## src/rtl/uart_fifo.sv

```systemverilog
// First-word-fall-through FIFO for UART byte buffering, with occupancy level,
// almost-full threshold and sticky overflow/underflow error flags.
module uart_fifo #(
    parameter int DATA_W    = 8,
    parameter int DEPTH     = 16,
    parameter int ADDR_W    = 4,
    parameter int AF_THRESH = 12
) (
    input  logic              clk_i,
    input  logic              rst_ni,
    input  logic              clr_i,
    input  logic              push_i,
    input  logic [DATA_W-1:0] data_i,
    input  logic              pop_i,
    output logic [DATA_W-1:0] data_o,
    output logic              empty_o,
    output logic              full_o,
    output logic              almost_full_o,
    output logic [ADDR_W:0]   level_o,
    output logic              overflow_o,
    output logic              underflow_o
);

    localparam logic [ADDR_W:0] FULL_LVL = (ADDR_W+1)'(DEPTH);
    localparam logic [ADDR_W:0] AF_LVL   = (ADDR_W+1)'(AF_THRESH);

    logic [DATA_W-1:0] mem [DEPTH];

    logic [ADDR_W-1:0] wr_ptr_q, wr_ptr_d;
    logic [ADDR_W-1:0] rd_ptr_q, rd_ptr_d;
    logic [ADDR_W:0]   level_q, level_d;
    logic              ovf_q, ovf_d;
    logic              udf_q, udf_d;
    logic              push_ok, pop_ok, mem_we;

    // Flags depend only on the registered level, never on push_i/pop_i.
    assign empty_o       = (level_q == '0);
    assign full_o        = (level_q == FULL_LVL);
    assign almost_full_o = (level_q >= AF_LVL);
    assign level_o       = level_q;
    assign overflow_o    = ovf_q;
    assign underflow_o   = udf_q;
    assign data_o        = empty_o ? '0 : mem[rd_ptr_q];

    always_comb begin
        // A full FIFO still accepts a push when a pop frees the head slot.
        push_ok  = push_i && (!full_o || pop_i);
        pop_ok   = pop_i && !empty_o;
        wr_ptr_d = wr_ptr_q;
        rd_ptr_d = rd_ptr_q;
        level_d  = level_q;
        ovf_d    = ovf_q | (push_i && !push_ok);
        udf_d    = udf_q | (pop_i && empty_o);
        if (push_ok) begin
            wr_ptr_d = wr_ptr_q + ADDR_W'(1);
        end
        if (pop_ok) begin
            rd_ptr_d = rd_ptr_q + ADDR_W'(1);
        end
        case ({push_ok, pop_ok})
            2'b10:   level_d = level_q + (ADDR_W+1)'(1);
            2'b01:   level_d = level_q - (ADDR_W+1)'(1);
            default: level_d = level_q;
        endcase
        if (clr_i) begin
            wr_ptr_d = '0;
            rd_ptr_d = '0;
            level_d  = '0;
            ovf_d    = 1'b0;
            udf_d    = 1'b0;
        end
        mem_we = push_ok && !clr_i;
    end

    always_ff @(posedge clk_i or negedge rst_ni) begin
        if (!rst_ni) begin
            wr_ptr_q <= '0;
            rd_ptr_q <= '0;
            level_q  <= '0;
            ovf_q    <= 1'b0;
            udf_q    <= 1'b0;
        end else begin
            wr_ptr_q <= wr_ptr_d;
            rd_ptr_q <= rd_ptr_d;
            level_q  <= level_d;
            ovf_q    <= ovf_d;
            udf_q    <= udf_d;
        end
    end

    // Storage carries no reset; emptiness is tracked solely by level_q.
    always_ff @(posedge clk_i) begin
        if (mem_we) begin
            mem[wr_ptr_q] <= data_i;
        end
    end

endmodule
```

## config.mk

```make
export PLATFORM = asap7
export DESIGN_NAME = uart_fifo
export DESIGN_NICKNAME = d
export VERILOG_FILES = /design/src/rtl/uart_fifo.sv
export SDC_FILE = /design/constraint.sdc
export NUM_CORES = 1
export LEC_CHECK = 0
export BUFFER_PORTS_ARGS = -buffer_cell BUFx3_ASAP7_75t_R
export CORE_ASPECT_RATIO = 0.6
export CORE_MARGIN = 2.5
export CORE_UTILIZATION = 56
export CORNER = BC
export DETAILED_ROUTE_END_ITERATION = 16
export GPL_TIMING_DRIVEN = 1
export HOLD_SLACK_MARGIN = 3.0
export PLACE_DENSITY_LB_ADDON = 0.1
export SLEW_MARGIN = 20
export SYNTH_ARGS = -nofsm -noshare
export SYNTH_HDL_FRONTEND = slang
export SYNTH_SLANG_ARGS = --single-unit
```

## constraint.sdc

```tcl
# times in ps, capacitances in fF
create_clock -name clk_i -period 232 [get_ports clk_i]
set_input_delay 0 -clock clk_i [delete_from_list [all_inputs] [get_ports clk_i]]
set_output_delay 0 -clock clk_i [all_outputs]
set_load 1 [all_outputs]
```

== Yosys cells after proc, flatten, opt, wreduce, memory -nomap -nowiden ==
Memories as Yosys holds them, arrays and structs flattened.
Cells that the tools add are included.

* Flip-flop bits (word level): 15
* RAM bits: 128
* Input bits: 13
* Output and inout bits: 18
* Word-level logic and storage cells: 41
* Memories kept: 1

{| class="wikitable"
|+ Memory list
! name !! words !! width !! rd ports !! clocked after Yosys merged registers in !! write ports !! RTL line !! source
|-
| mem || 16 || 8 || 1 || 0 || 1 || 27 || <nowiki>logic [DATA_W-1:0] mem [DEPTH];</nowiki>
|}

* $add $sub $neg: 4
* Magnitude comparators: 1
* Equal/unequal tests: 3
* Mux-type cells: 11
* Bitwise gates (word level): 2
* Reduce and logical (&&, ||, !) cells: 14

{| class="wikitable"
|+ Operators with widths
! cell !! number
|-
| $mux W4 || 4
|-
| $pmux W5 S2 || 1
|-
| $add A4 B1 Y4 const B || 2
|-
| $mux W8 || 1
|-
| $add A5 B1 Y5 const B || 1
|-
| $eq A5 B5 Y1 const B || 1
|-
| $ge A5 B4 Y1 const B || 1
|-
| $logic_and A1 B1 Y1 || 5
|-
| $logic_not A5 Y1 || 1
|-
| $mux W5 || 1
|-
| $sub A5 B1 Y5 const B || 1
|-
| $logic_not A1 Y1 || 4
|-
| $mux W1 || 4
|-
| $reduce_bool A2 Y1 || 2
|-
| $reduce_bool A3 Y1 || 1
|-
| $eq A2 B1 Y1 const B || 1
|-
| $eq A2 B2 Y1 const B || 1
|-
| $or A1 B1 Y1 || 2
|-
| $logic_or A1 B1 Y1 || 1
|}

== Depth between registers and ports, before layout ==
Gate-level depths: netlist of run 1.

* Depth in word-level cells: 8
* Depth in mapped cells: 11
* Mapped depth without buffers: 10

== Worst setup path before layout of run 1 ==
OpenSTA, ideal clock, no wires.

* Kind: register -> register
* From: register level_q[0], in the netlist level_o[0]
* To: register level_q[3], in the netlist level_o[3]
* Setup time: 14.6 ps
* Arrival: 249.3 ps
* Data required time: 217.4 ps
* Slack: -31.9 ps
* Cell stages (with the launch flop): 11
* Path buffers: 1
* Period minus slack after synthesis: 263.9 ps
* Cells stage by stage: DFFASRHQNx1 AND4x1 BUFx6f NAND2x2 INVx4 OR3x2 FAx1 FAx1 XNOR2x1 AND4x1 AO21x2

* Elaborated cells between the ends (all ways): 14
* Those cells by class: add/sub: 2; eq/ne: 3; mux: 2; reduce/logical: 7

{| class="wikitable"
|+ RTL lines
! element !! RTL line !! source
|-
| start, declared || 31 || <nowiki>logic [ADDR_W:0] level_q, level_d;</nowiki>
|-
| start signal, assigned || 85 || <nowiki>level_q <= level_d;</nowiki>
|-
| $logic_not A5 Y1 * || 37 || <nowiki>assign empty_o = (level_q == '0);</nowiki>
|-
| via empty_o || 16 || <nowiki>output logic empty_o,</nowiki>
|-
| $logic_not A1 Y1 * || 48 || <nowiki>pop_ok = pop_i && !empty_o;</nowiki>
|-
| $logic_and A1 B1 Y1 * || 48 ||
|-
| $eq A2 B1 Y1 / $eq A2 B2 Y1 (equally long branches) || 60 || <nowiki>case ({push_ok, pop_ok})</nowiki>
|-
| $pmux W5 S2 || 60 ||
|-
| $mux W5 || 65 || <nowiki>if (clr_i) begin</nowiki>
|}

Mark *: on every way through the listed nets, which the timed path passes. The rest lies on a longest branch.
A chain may end at the register's enable or synchronous reset.

== Worst setup path in the final report of run 1 ==
* From: register rd_ptr_q[0]
* To: output port data_o[4]

* Longest elaborated chain between the ends: 2

{| class="wikitable"
|+ RTL lines
! element !! RTL line !! source
|-
| start, declared || 30 || <nowiki>logic [ADDR_W-1:0] rd_ptr_q, rd_ptr_d;</nowiki>
|-
| start signal, assigned || 84 || <nowiki>rd_ptr_q <= rd_ptr_d;</nowiki>
|-
| $mem_v2 Z16 W8 || n/a ||
|-
| $mux W8 || 43 || <nowiki>assign data_o = empty_o ? '0 : mem[rd_ptr_q];</nowiki>
|-
| end, declared || 15 || <nowiki>output logic [DATA_W-1:0] data_o,</nowiki>
|}

No other way between the ends.

==> results.cfg, run 1 <==
[timing]
fin_crit_ps = 254.7
setup_viol = 11
max_slew.worst_pin.slew_ps = 89.50
rsz0062_at_grt = true
fin_crit_sh_pct = 109.8
setup_slack_ps = -22.74
slew_violations = 0
timing.slew.headroom_pct = 72.03
clock.fmax_ghz = 3.926
clock_skew_ps = 3.766
hold_violations = 0
fin_hold_ws_ps = 6.228

[routing]
drt-initial-drc-count = 195
wl_m3_um = 952
vias_per_cell = 7.348
wl_m2_um = 915
vias = 7076
drc = 0
m4_wirelength_um = 267
drt_wl_total_um = 2173
highest_layer = M5
wire_per_inst_um = 2.256
first_pass_iters = 4
drtAntennaViolNets = 0

[yosys]
syn_area_um2 = 99.82
yosys_warnings = 1
ys_seq_area_share_pct = 43.09
ys_async_sr_fraction_pct = 10.49
synth_ff_type = DFFHQNx1
synth_top_area_share_pct = 37.39
ys_types = 32
synth_common_cells = 172 x AO21x1, 131 x NOR2x1, 128 x DFFHQNx1
syn_area_per_cell_um2 = 0.1280
synthCells = 780
synth_seq_cells = 143
synth.area.top_cells = DFFHQNx1 37%, AO21x1 15%, NOR2x1 11%
yosys.area.top_type = DFFHQNx1
yosysMostFrequentCell = AO21x1

[worst_setup_path]
worstPathArrival_ps = 255
required_ps = 232
end_kind = primary output
critPathLaunchType = flip-flop
crit_fanout = 7
worstSetupPathType = flip-flop to primary output

[floorplan]
fp.dieH_um = 15.34
row_count = 37
initial_core_util_pct = 58.18
ios = 31
dieArea_um2 = 341.1
die_w_um = 22.24
core-area_um2 = 171.5

[placed_design]
hpwlAfterDp_um = 1412
dp_cells = 867
io_buffers = 30
gp_congestion = 0.5553

[pwr]
power_density_nw_per_um2 = 31430
irDropWorstVdd_mv = 7.166
p_leak_nw = 76.38
p_total_w = 0.003618

[global_routing]
grt_pass1_wl_um = 3370
grt_start_max_net_pins = 22
overflow = 0
grtUsageTotal_pct = 7.721
first_global_vias = 6382

[cts]
cts_inserted_buffers = 17
clk_pin_slew_worst_paths_ps = 12
cts_num_sinks = 143
htreeDepth = 4
root_buffer = BUFx4
cts_tree = done
clock_path_buffers = 2
clock_latency_ps = 62

[status]
violations = negative setup slack
status = finished, violations left

[final_layout]
fillCellCount = 861
area_growth_pct = 15.34
layout-drive-gt1-share_pct = 31.16
num-nets-final = 891
final_cells = 963
n_antenna_cell = 0

[run]
max-cap-violations = 0

[min_path]
min_path_type = input pin to flip-flop
worst paths after layout:
path                            slack (ps)  cells after the start           to         from
worst max-delay path                   -23                      9    data_o[4]  rd_ptr_q[0]
worst max register to register          -9                      9   level_o[3]   level_o[0]
max in group asynchronous              205                      7  wr_ptr_q[3]       rst_ni
worst min register to register          47                      2   mem[12][4]   mem[12][4]
worst min-delay path                     6                      6  underflow_o        pop_i
min in group asynchronous               10                      7   overflow_o       rst_ni
cells by family (layout without fill, tap and decap cells):
family	count (synthesis)	after routing	synth area share [%]
AND/OR/NAND/NOR	259	259	23.05
AO/OA/AOI/OAI	258	258	25.15
flip-flops	143	143	43.09
buffers and inverters	111	206	7.274
XOR/XNOR	6	6	0.9787
adder cells (fa/ha/maj)	2	2	0.4090
other	1	15	0.04382
layer usage:
layer  up-vias  GRT usage (%)
M7           -              0
M6           0              0
M5           0          1.686
M4          42          2.443
M3         455          13.84
M2        3805          19.57
M1        2774              -
flip-flops by register name, summed over array words and instances (netlist names):
register and cells:
level_o 5, mem 128, overflow_o 1, rd_ptr_q 4, underflow_o 1, wr_ptr_q 4
power by group:
part	switching, W	leakage (nW)	internal [W]
registers	0.000104	18.6	0.00115
logic	0.000600	52.7	0.000774
clock network	0.000382	5.06	0.000607
total	0.00109	76.4	0.00253
layout by cell type, fill, tap and decap left out, types with 5 or more instances in the layout:
cell type and instances:
INVx1 45, BUFx12f 6, OR3x1 12, TIEHIx1 15, BUFx10 17, DFFASRHQNx1 15, BUFx3 56, NAND2x1 31
AOI22x1 8, DFFHQNx1 128, BUFx2 53, OAI21x1 17, BUFx4f 6, OA21x2 20, BUFx6f 5, AND2x2 51
AND3x1 10, AO32x1 8, INVx3 5, AND4x1 13, NOR2x1 131, AO21x1 172, OA211x2 28
cell type report:
type,instances,area [um^2],share of cell area (%)
clock buffers,25,4.972,4.319
clock inverters,7,0.5249,0.4559
inverters,50,2.318,2.014
multi-input cells,525,49.81,43.26
flip-flops and latches,143,43.01,37.36
well taps,74,2.158,1.874
tie cells,15,0.6561,0.5699
repair buffers,124,11.68,10.14
through the flow:
stage	TNS, ps	worst slack [ps]	util (%)	instance area (um^2)
global placement	-2.394	-1.440	60.09	103.1
finish	-189.8	-22.74	67.11	115.1
floorplan	-81.21	-31.93	-	100.4
CTS	-183.4	-22.30	66.72	114.5
global route	-278.9	-30.54	67.11	115.1
detailed placement	-19.36	-8.371	60.09	103.1
worst max-delay path, cell delays in order, from the launching register on:
cell and delay (ps):
DFFASRHQNx1 42, BUFx6f 18, BUFx12f 15, BUFx12f 16, AND2x4 13, AO21x1 18
AOI22x1 12, OA21x2 19, AO32x1 19, BUFx3 13
repair_timing:
item	CTS	global route
gates cloned	7	0
endpoints found under the hold margin	158	0
resized for setup	22	10
pin swaps	2	10
endpoints found under the setup margin	11	12
hold buffers	51	0
setup buffers	5	1
Note: power is estimated with default switching activity, not from simulation.
==> run 2, diff against run 1 <==
Settings changed: CORE_UTILIZATION 56 to 62.
Clock period 232 ps to 250 ps, I/O delays scaled along.
==> run 2 against run 1 <==
  * The run still ends with negative setup slack unresolved
  * Register-to-register slack gained 17 ps
  * Power shrank 4.8%
  * Via count grew 2.7%
  * Sequential power shrank 7%
  * Final cell count shrank 0.52%
==> results.cfg, run 2 (synthesis gave the netlist of run 1 again) <==
[worst_setup_path]
critPathLaunchType = flip-flop
rr_worst_depth = 9
r2r_start = level_o[2]
end_kind = primary output
required_ps = 250
cp_slowest_cell = DFFASRHQNx1
r2r_slack_ps = 7
cp_cell_sequence = BUFx3, BUFx6f, BUFx4f, NAND2x1, OA211x2, OR3x1, AO32x1, BUFx3
r2r-end = level_o[3]
worstPathArrival_ps = 259
crit_fanout = 6
worstSetupPathType = flip-flop to primary output
cpPeakStageDelay_ps = 43
crit_top_cell = BUFx3

[status]
violations = negative setup slack
status = finished, violations left

[routing]
wl_m3_um = 980
drc = 0
wire_per_inst_um = 2.297
drtAntennaViolNets = 0
vias_per_cell = 7.589
drt-initial-drc-count = 196
vias = 7270
m4_wirelength_um = 319
wl_m2_um = 868
first_pass_iters = 4
drt_wl_total_um = 2201

[min_path]
min_path_type = input pin to flip-flop
worstHoldStart = data_i[1]
holdPathStages = 5
min_to = mem[15][1]

[pwr]
p_total_w = 0.003443
p_leak_nw = 76.06
irDropWorstVdd_mv = 12.64
power_density_nw_per_um2 = 29750

[cts]
root_buffer = BUFx4
htreeDepth = 4
cts_num_sinks = 143
cts_tree = done
clock_path_buffers = 2
clk_pin_slew_worst_paths_ps = 14
clock_latency_ps = 67
cts_inserted_buffers = 17

[timing]
setup_slack_ps = -9.013
fin_tns_setup_ps = -62.10
setup_viol = 8
timing.slew.headroom_pct = 72.64
clock.fmax_ghz = 3.861
max_slew.worst_pin.slew_ps = 87.56
clock_skew_ps = 9.936
slew_violations = 0
rsz0062_at_grt = true
fin_crit_ps = 259.0
hold_violations = 0
fin_crit_sh_pct = 103.6

[final_layout]
final_cells = 958
layout-drive-gt1-share_pct = 30.74
num-nets-final = 890
fillCellCount = 721
layout_commonest_cell = AO21x1
regMostFlops = mem
largest_reg_flops = 128
final_cell_mix = 172 x AO21x1, 131 x NOR2x1, 128 x DFFHQNx1
n_antenna_cell = 0
area_growth_pct = 15.92
final_util_pct = 75.08

[floorplan]
core-area_um2 = 154.1
fp.dieH_um = 14.83
initial_core_util_pct = 64.77
dieArea_um2 = 317.0
row_count = 35
die_w_um = 21.38
ios = 31

[global_routing]
grtUsageTotal_pct = 7.999
first_global_vias = 6340
grt_start_max_net_pins = 39
overflow = 0
grt_pass1_wl_um = 3331

[placed_design]
hpwlAfterDp_um = 1400
io_buffers = 30
dp_cells = 857
gp_congestion = 0.5694

[run]
max-cap-violations = 0
run 2: changes by cell type in the layout (fill, tap and decap cells not counted), sizes merged:
cell     delta
BUF         -3
CKINVDC     +3
INV         -1
run 2: repair_timing:
item / CTS / global route
endpoints found under the hold margin: 158 / 3
pin swaps: 9 / 10
hold buffers: 51 / 3
resized for setup: 14 / 18
gates cloned: 2 / 7
endpoints found under the setup margin: 9 / 10
setup buffers: 3 / 3
run 2: layout make-up:
| class | count | area (um^2) | area share (%) |
|---|---|---|---|
| well taps | 70 | 2.041 | 1.764 |
| inverters | 50 | 2.333 | 2.016 |
| flip-flops and latches | 143 | 43.01 | 37.17 |
| repair buffers | 123 | 10.96 | 9.476 |
| tie cells | 15 | 0.6561 | 0.5670 |
| multi-input cells | 525 | 49.79 | 43.03 |
| clock buffers | 23 | 5.351 | 4.624 |
| clock inverters | 9 | 1.560 | 1.348 |
run 2: through the flow:
stage / setup slack (ps) / hold WS (ps) / area [um^2]
floorplan: -13.93 / -16.90 / 100.4
global placement: 8.134 / 4.506 / 102.4
detailed placement: 1.076 / 4.462 / 102.4
CTS: -3.197 / 3.045 / 114.1
global route: -14.87 / 3.460 / 115.7
finish: -9.013 / 2.743 / 115.7
run 2: report_power, final:
part	switching [W]	internal (W)
combinational	0.000563	0.000678
clock	0.000400	0.000639
sequential	0.0000958	0.00107
total	0.00106	0.00238
run 2: metal layers:
layer  vias up  GRT usage (%)  part of all wire (%)
M2        3895          20.41                    39
M7           -              0                     0
M5           0          1.355                   1.5
M3         559          14.56                    45
M4          44          2.614                    14
M1        2772              -                     -
M6           0              0                     0
run 2: how the worst max path moves through the flow:
stage	from	endpoint	cells after the start
global placement	level_o[0]	level_o[3]	9
detailed placement	level_o[0]	level_o[3]	9
global route	rd_ptr_q[0]	data_o[6]	9
finish	rd_ptr_q[0]	data_o[4]	8
CTS	rd_ptr_q[0]	data_o[1]	7
floorplan	level_o[0]	level_o[3]	10
run 2: critical path, delay by kind of cell (launching register included):
family                 cells  cell delay, ps
DFF                        1              43
and+or+nand+nor            2              28
AOI/OAI and AO/OA          2              49
buffers and inverters      4              66
==> run 3, diff against run 2 <==
Settings changed: CORE_UTILIZATION 62 to 60.
==> run 3 against run 2 <==
  * The flow still finishes with violations (negative setup slack)
  * Flip-flop and latch count did not move
  * Combinational power barely moved
  * Register-to-register slack barely moved
  * Critical path type unchanged
  * Largest cell class unchanged
  * Highest routed layer unchanged
==> results.cfg, run 3 (synthesis gave the netlist of run 1 again) <==
[pwr]
p_leak_nw = 74.45
irDropWorstVdd_mv = 15.46
power_density_nw_per_um2 = 28360

[placed_design]
gp_congestion = 0.5617
io_buffers = 30
hpwlAfterDp_um = 1389
dp_cells = 858
place_ws_ps = -2.716
dpl_cell_area_um2 = 102.2

[floorplan]
row_count = 36
die_w_um = 21.65
core-area_um2 = 161.1
dieArea_um2 = 324.6
initial_core_util_pct = 61.94
ios = 31
fp.dieH_um = 14.99

[worst_setup_path]
r2r_start = level_o[1]
path_buf_inv = 4
end_kind = primary output
cp_cell_sequence = BUFx6f, INVx3, BUFx12f, AO21x1, OAI21x1, OA21x2, AO32x1, BUFx3
cp_slowest_cell = DFFASRHQNx1
r2r_slack_ps = 7
worstSetupPathType = flip-flop to primary output
rr_worst_depth = 10
critPathLaunchType = flip-flop
crit_fanout = 24
startpoint = rd_ptr_q[0]
r2r-end = level_o[4]
crit_family = compound AO/OA/AOI/OAI gates
required_ps = 250
cpPeakStageDelay_ps = 43
worstPathArrival_ps = 253

[global_routing]
first_global_vias = 6449
grt_start_max_net_pins = 33
grt_pass1_wl_um = 3308
grtUsageTotal_pct = 7.953
overflow = 0

[final_layout]
area_growth_pct = 14.42
design_area_um2 = 114.2
regMostFlops = mem
layout-drive-gt1-share_pct = 30.26
final_cells = 951
n_antenna_cell = 0
num-nets-final = 881
layout_commonest_cell = AO21x1
final_util_pct = 70.87
largest_reg_flops = 128
final_cell_mix = 172 x AO21x1, 131 x NOR2x1, 128 x DFFHQNx1

[timing]
slew_violations = 0
timing.slew.headroom_pct = 79.14
fin_crit_ps = 253.4
clock_skew_ps = 4.274
fin_tns_setup_ps = -15.17
clock.fmax_ghz = 3.946
setup_slack_ps = -3.429
setup_viol = 8
rsz0062_at_grt = true
fin_crit_sh_pct = 101.4
max_slew.worst_pin.slew_ps = 66.76
hold_violations = 0

[cts]
cts_num_sinks = 143
root_buffer = BUFx4
clock_latency_ps = 62
cts_inserted_buffers = 17
clk_pin_slew_worst_paths_ps = 15
htreeDepth = 4
cts_tree = done
clock_path_buffers = 2

[min_path]
min_path_type = input pin to flip-flop
min_to = mem[15][2]
worstHoldStart = data_i[2]
holdPathStages = 5

[status]
violations = negative setup slack
status = finished, violations left

[routing]
wire_per_inst_um = 2.258
drtAntennaViolNets = 0
m4_wirelength_um = 309
drt-initial-drc-count = 282
wl_m3_um = 950
vias = 7115
wl_m2_um = 846
drt_wl_total_um = 2147
drc = 0
vias_per_cell = 7.482
first_pass_iters = 4

[run]
max-cap-violations = 0
==> run 3: cell types whose count changed in the layout (fill, tap and decap cells not counted), sizes merged <==
cell	change
BUF	-14
CKINVDC	+1
INV	+4
==> run 3: cell type report <==
| class | instances | area [um^2] |
|---|---|---|
| clock buffer | 18 | 3.601 |
| clock inverter | 14 | 2.333 |
| fill | 805 | 46.93 |
| inverter | 50 | 2.333 |
| multi-input combinational | 525 | 49.81 |
| sequential | 143 | 43.01 |
| tap | 72 | 2.100 |
| tie | 15 | 0.6561 |
| timing repair buffer | 114 | 10.37 |
==> run 3: what timing repair did <==
action / CTS / global route
hold buffers: 51 / 0
setup endpoints to repair: 10 / 11
cloned: 1 / 2
pin swaps: 5 / 11
gates resized for setup: 17 / 16
endpoints found under the hold margin: 158 / 0
setup buffers: 5 / 3
==> run 3: worst max path at each step <==
stage,end,cells past startpoint
finish,data_o[1],8
global route,data_o[1],8
CTS,level_o[4],10
detailed placement,level_o[3],9
global placement,level_o[3],9
floorplan,level_o[3],10
==> run 3: per-stage QoR <==
stage,total power (W),hold WS [ps]
after floorplan,0.002067,-16.90
after global placement,0.002264,3.663
after detailed placement,0.002276,3.430
after CTS,0.003183,3.702
after global routing,0.003323,4.378
final,0.003239,3.953
==> run 3: where the power goes <==
group | switching [W] | total [W] | internal (W) | leakage (nW)
clock network | 0.000416 | 0.000866 | 0.000450 | 4.65
registers | 0.0000964 | 0.00116 | 0.00107 | 18.6
logic | 0.000543 | 0.00121 | 0.000667 | 51.2
==> run 3: worst register-to-register path: cells and delay by family (launching register included) <==
| family | cells | stage delay (ps) |
|---|---|---|
| adder cells (fa/ha/maj) | 1 | 26 |
| AND/OR/NAND/NOR | 4 | 85 |
| flip-flops | 1 | 44 |
| AO/OA/AOI/OAI | 3 | 47 |
| buffers and inverters | 2 | 29 |
==> run 3: routing by layer <==
layer / vias to the layer above / part of all wire, % / global-route usage, %
M1: 2755 / - / -
M2: 3807 / 39 / 19.75
M3: 508 / 44 / 14.18
M4: 45 / 14 / 3.237
M5: 0 / 1.9 / 1.752
M6: 0 / 0 / 0
M7: - / 0 / 0
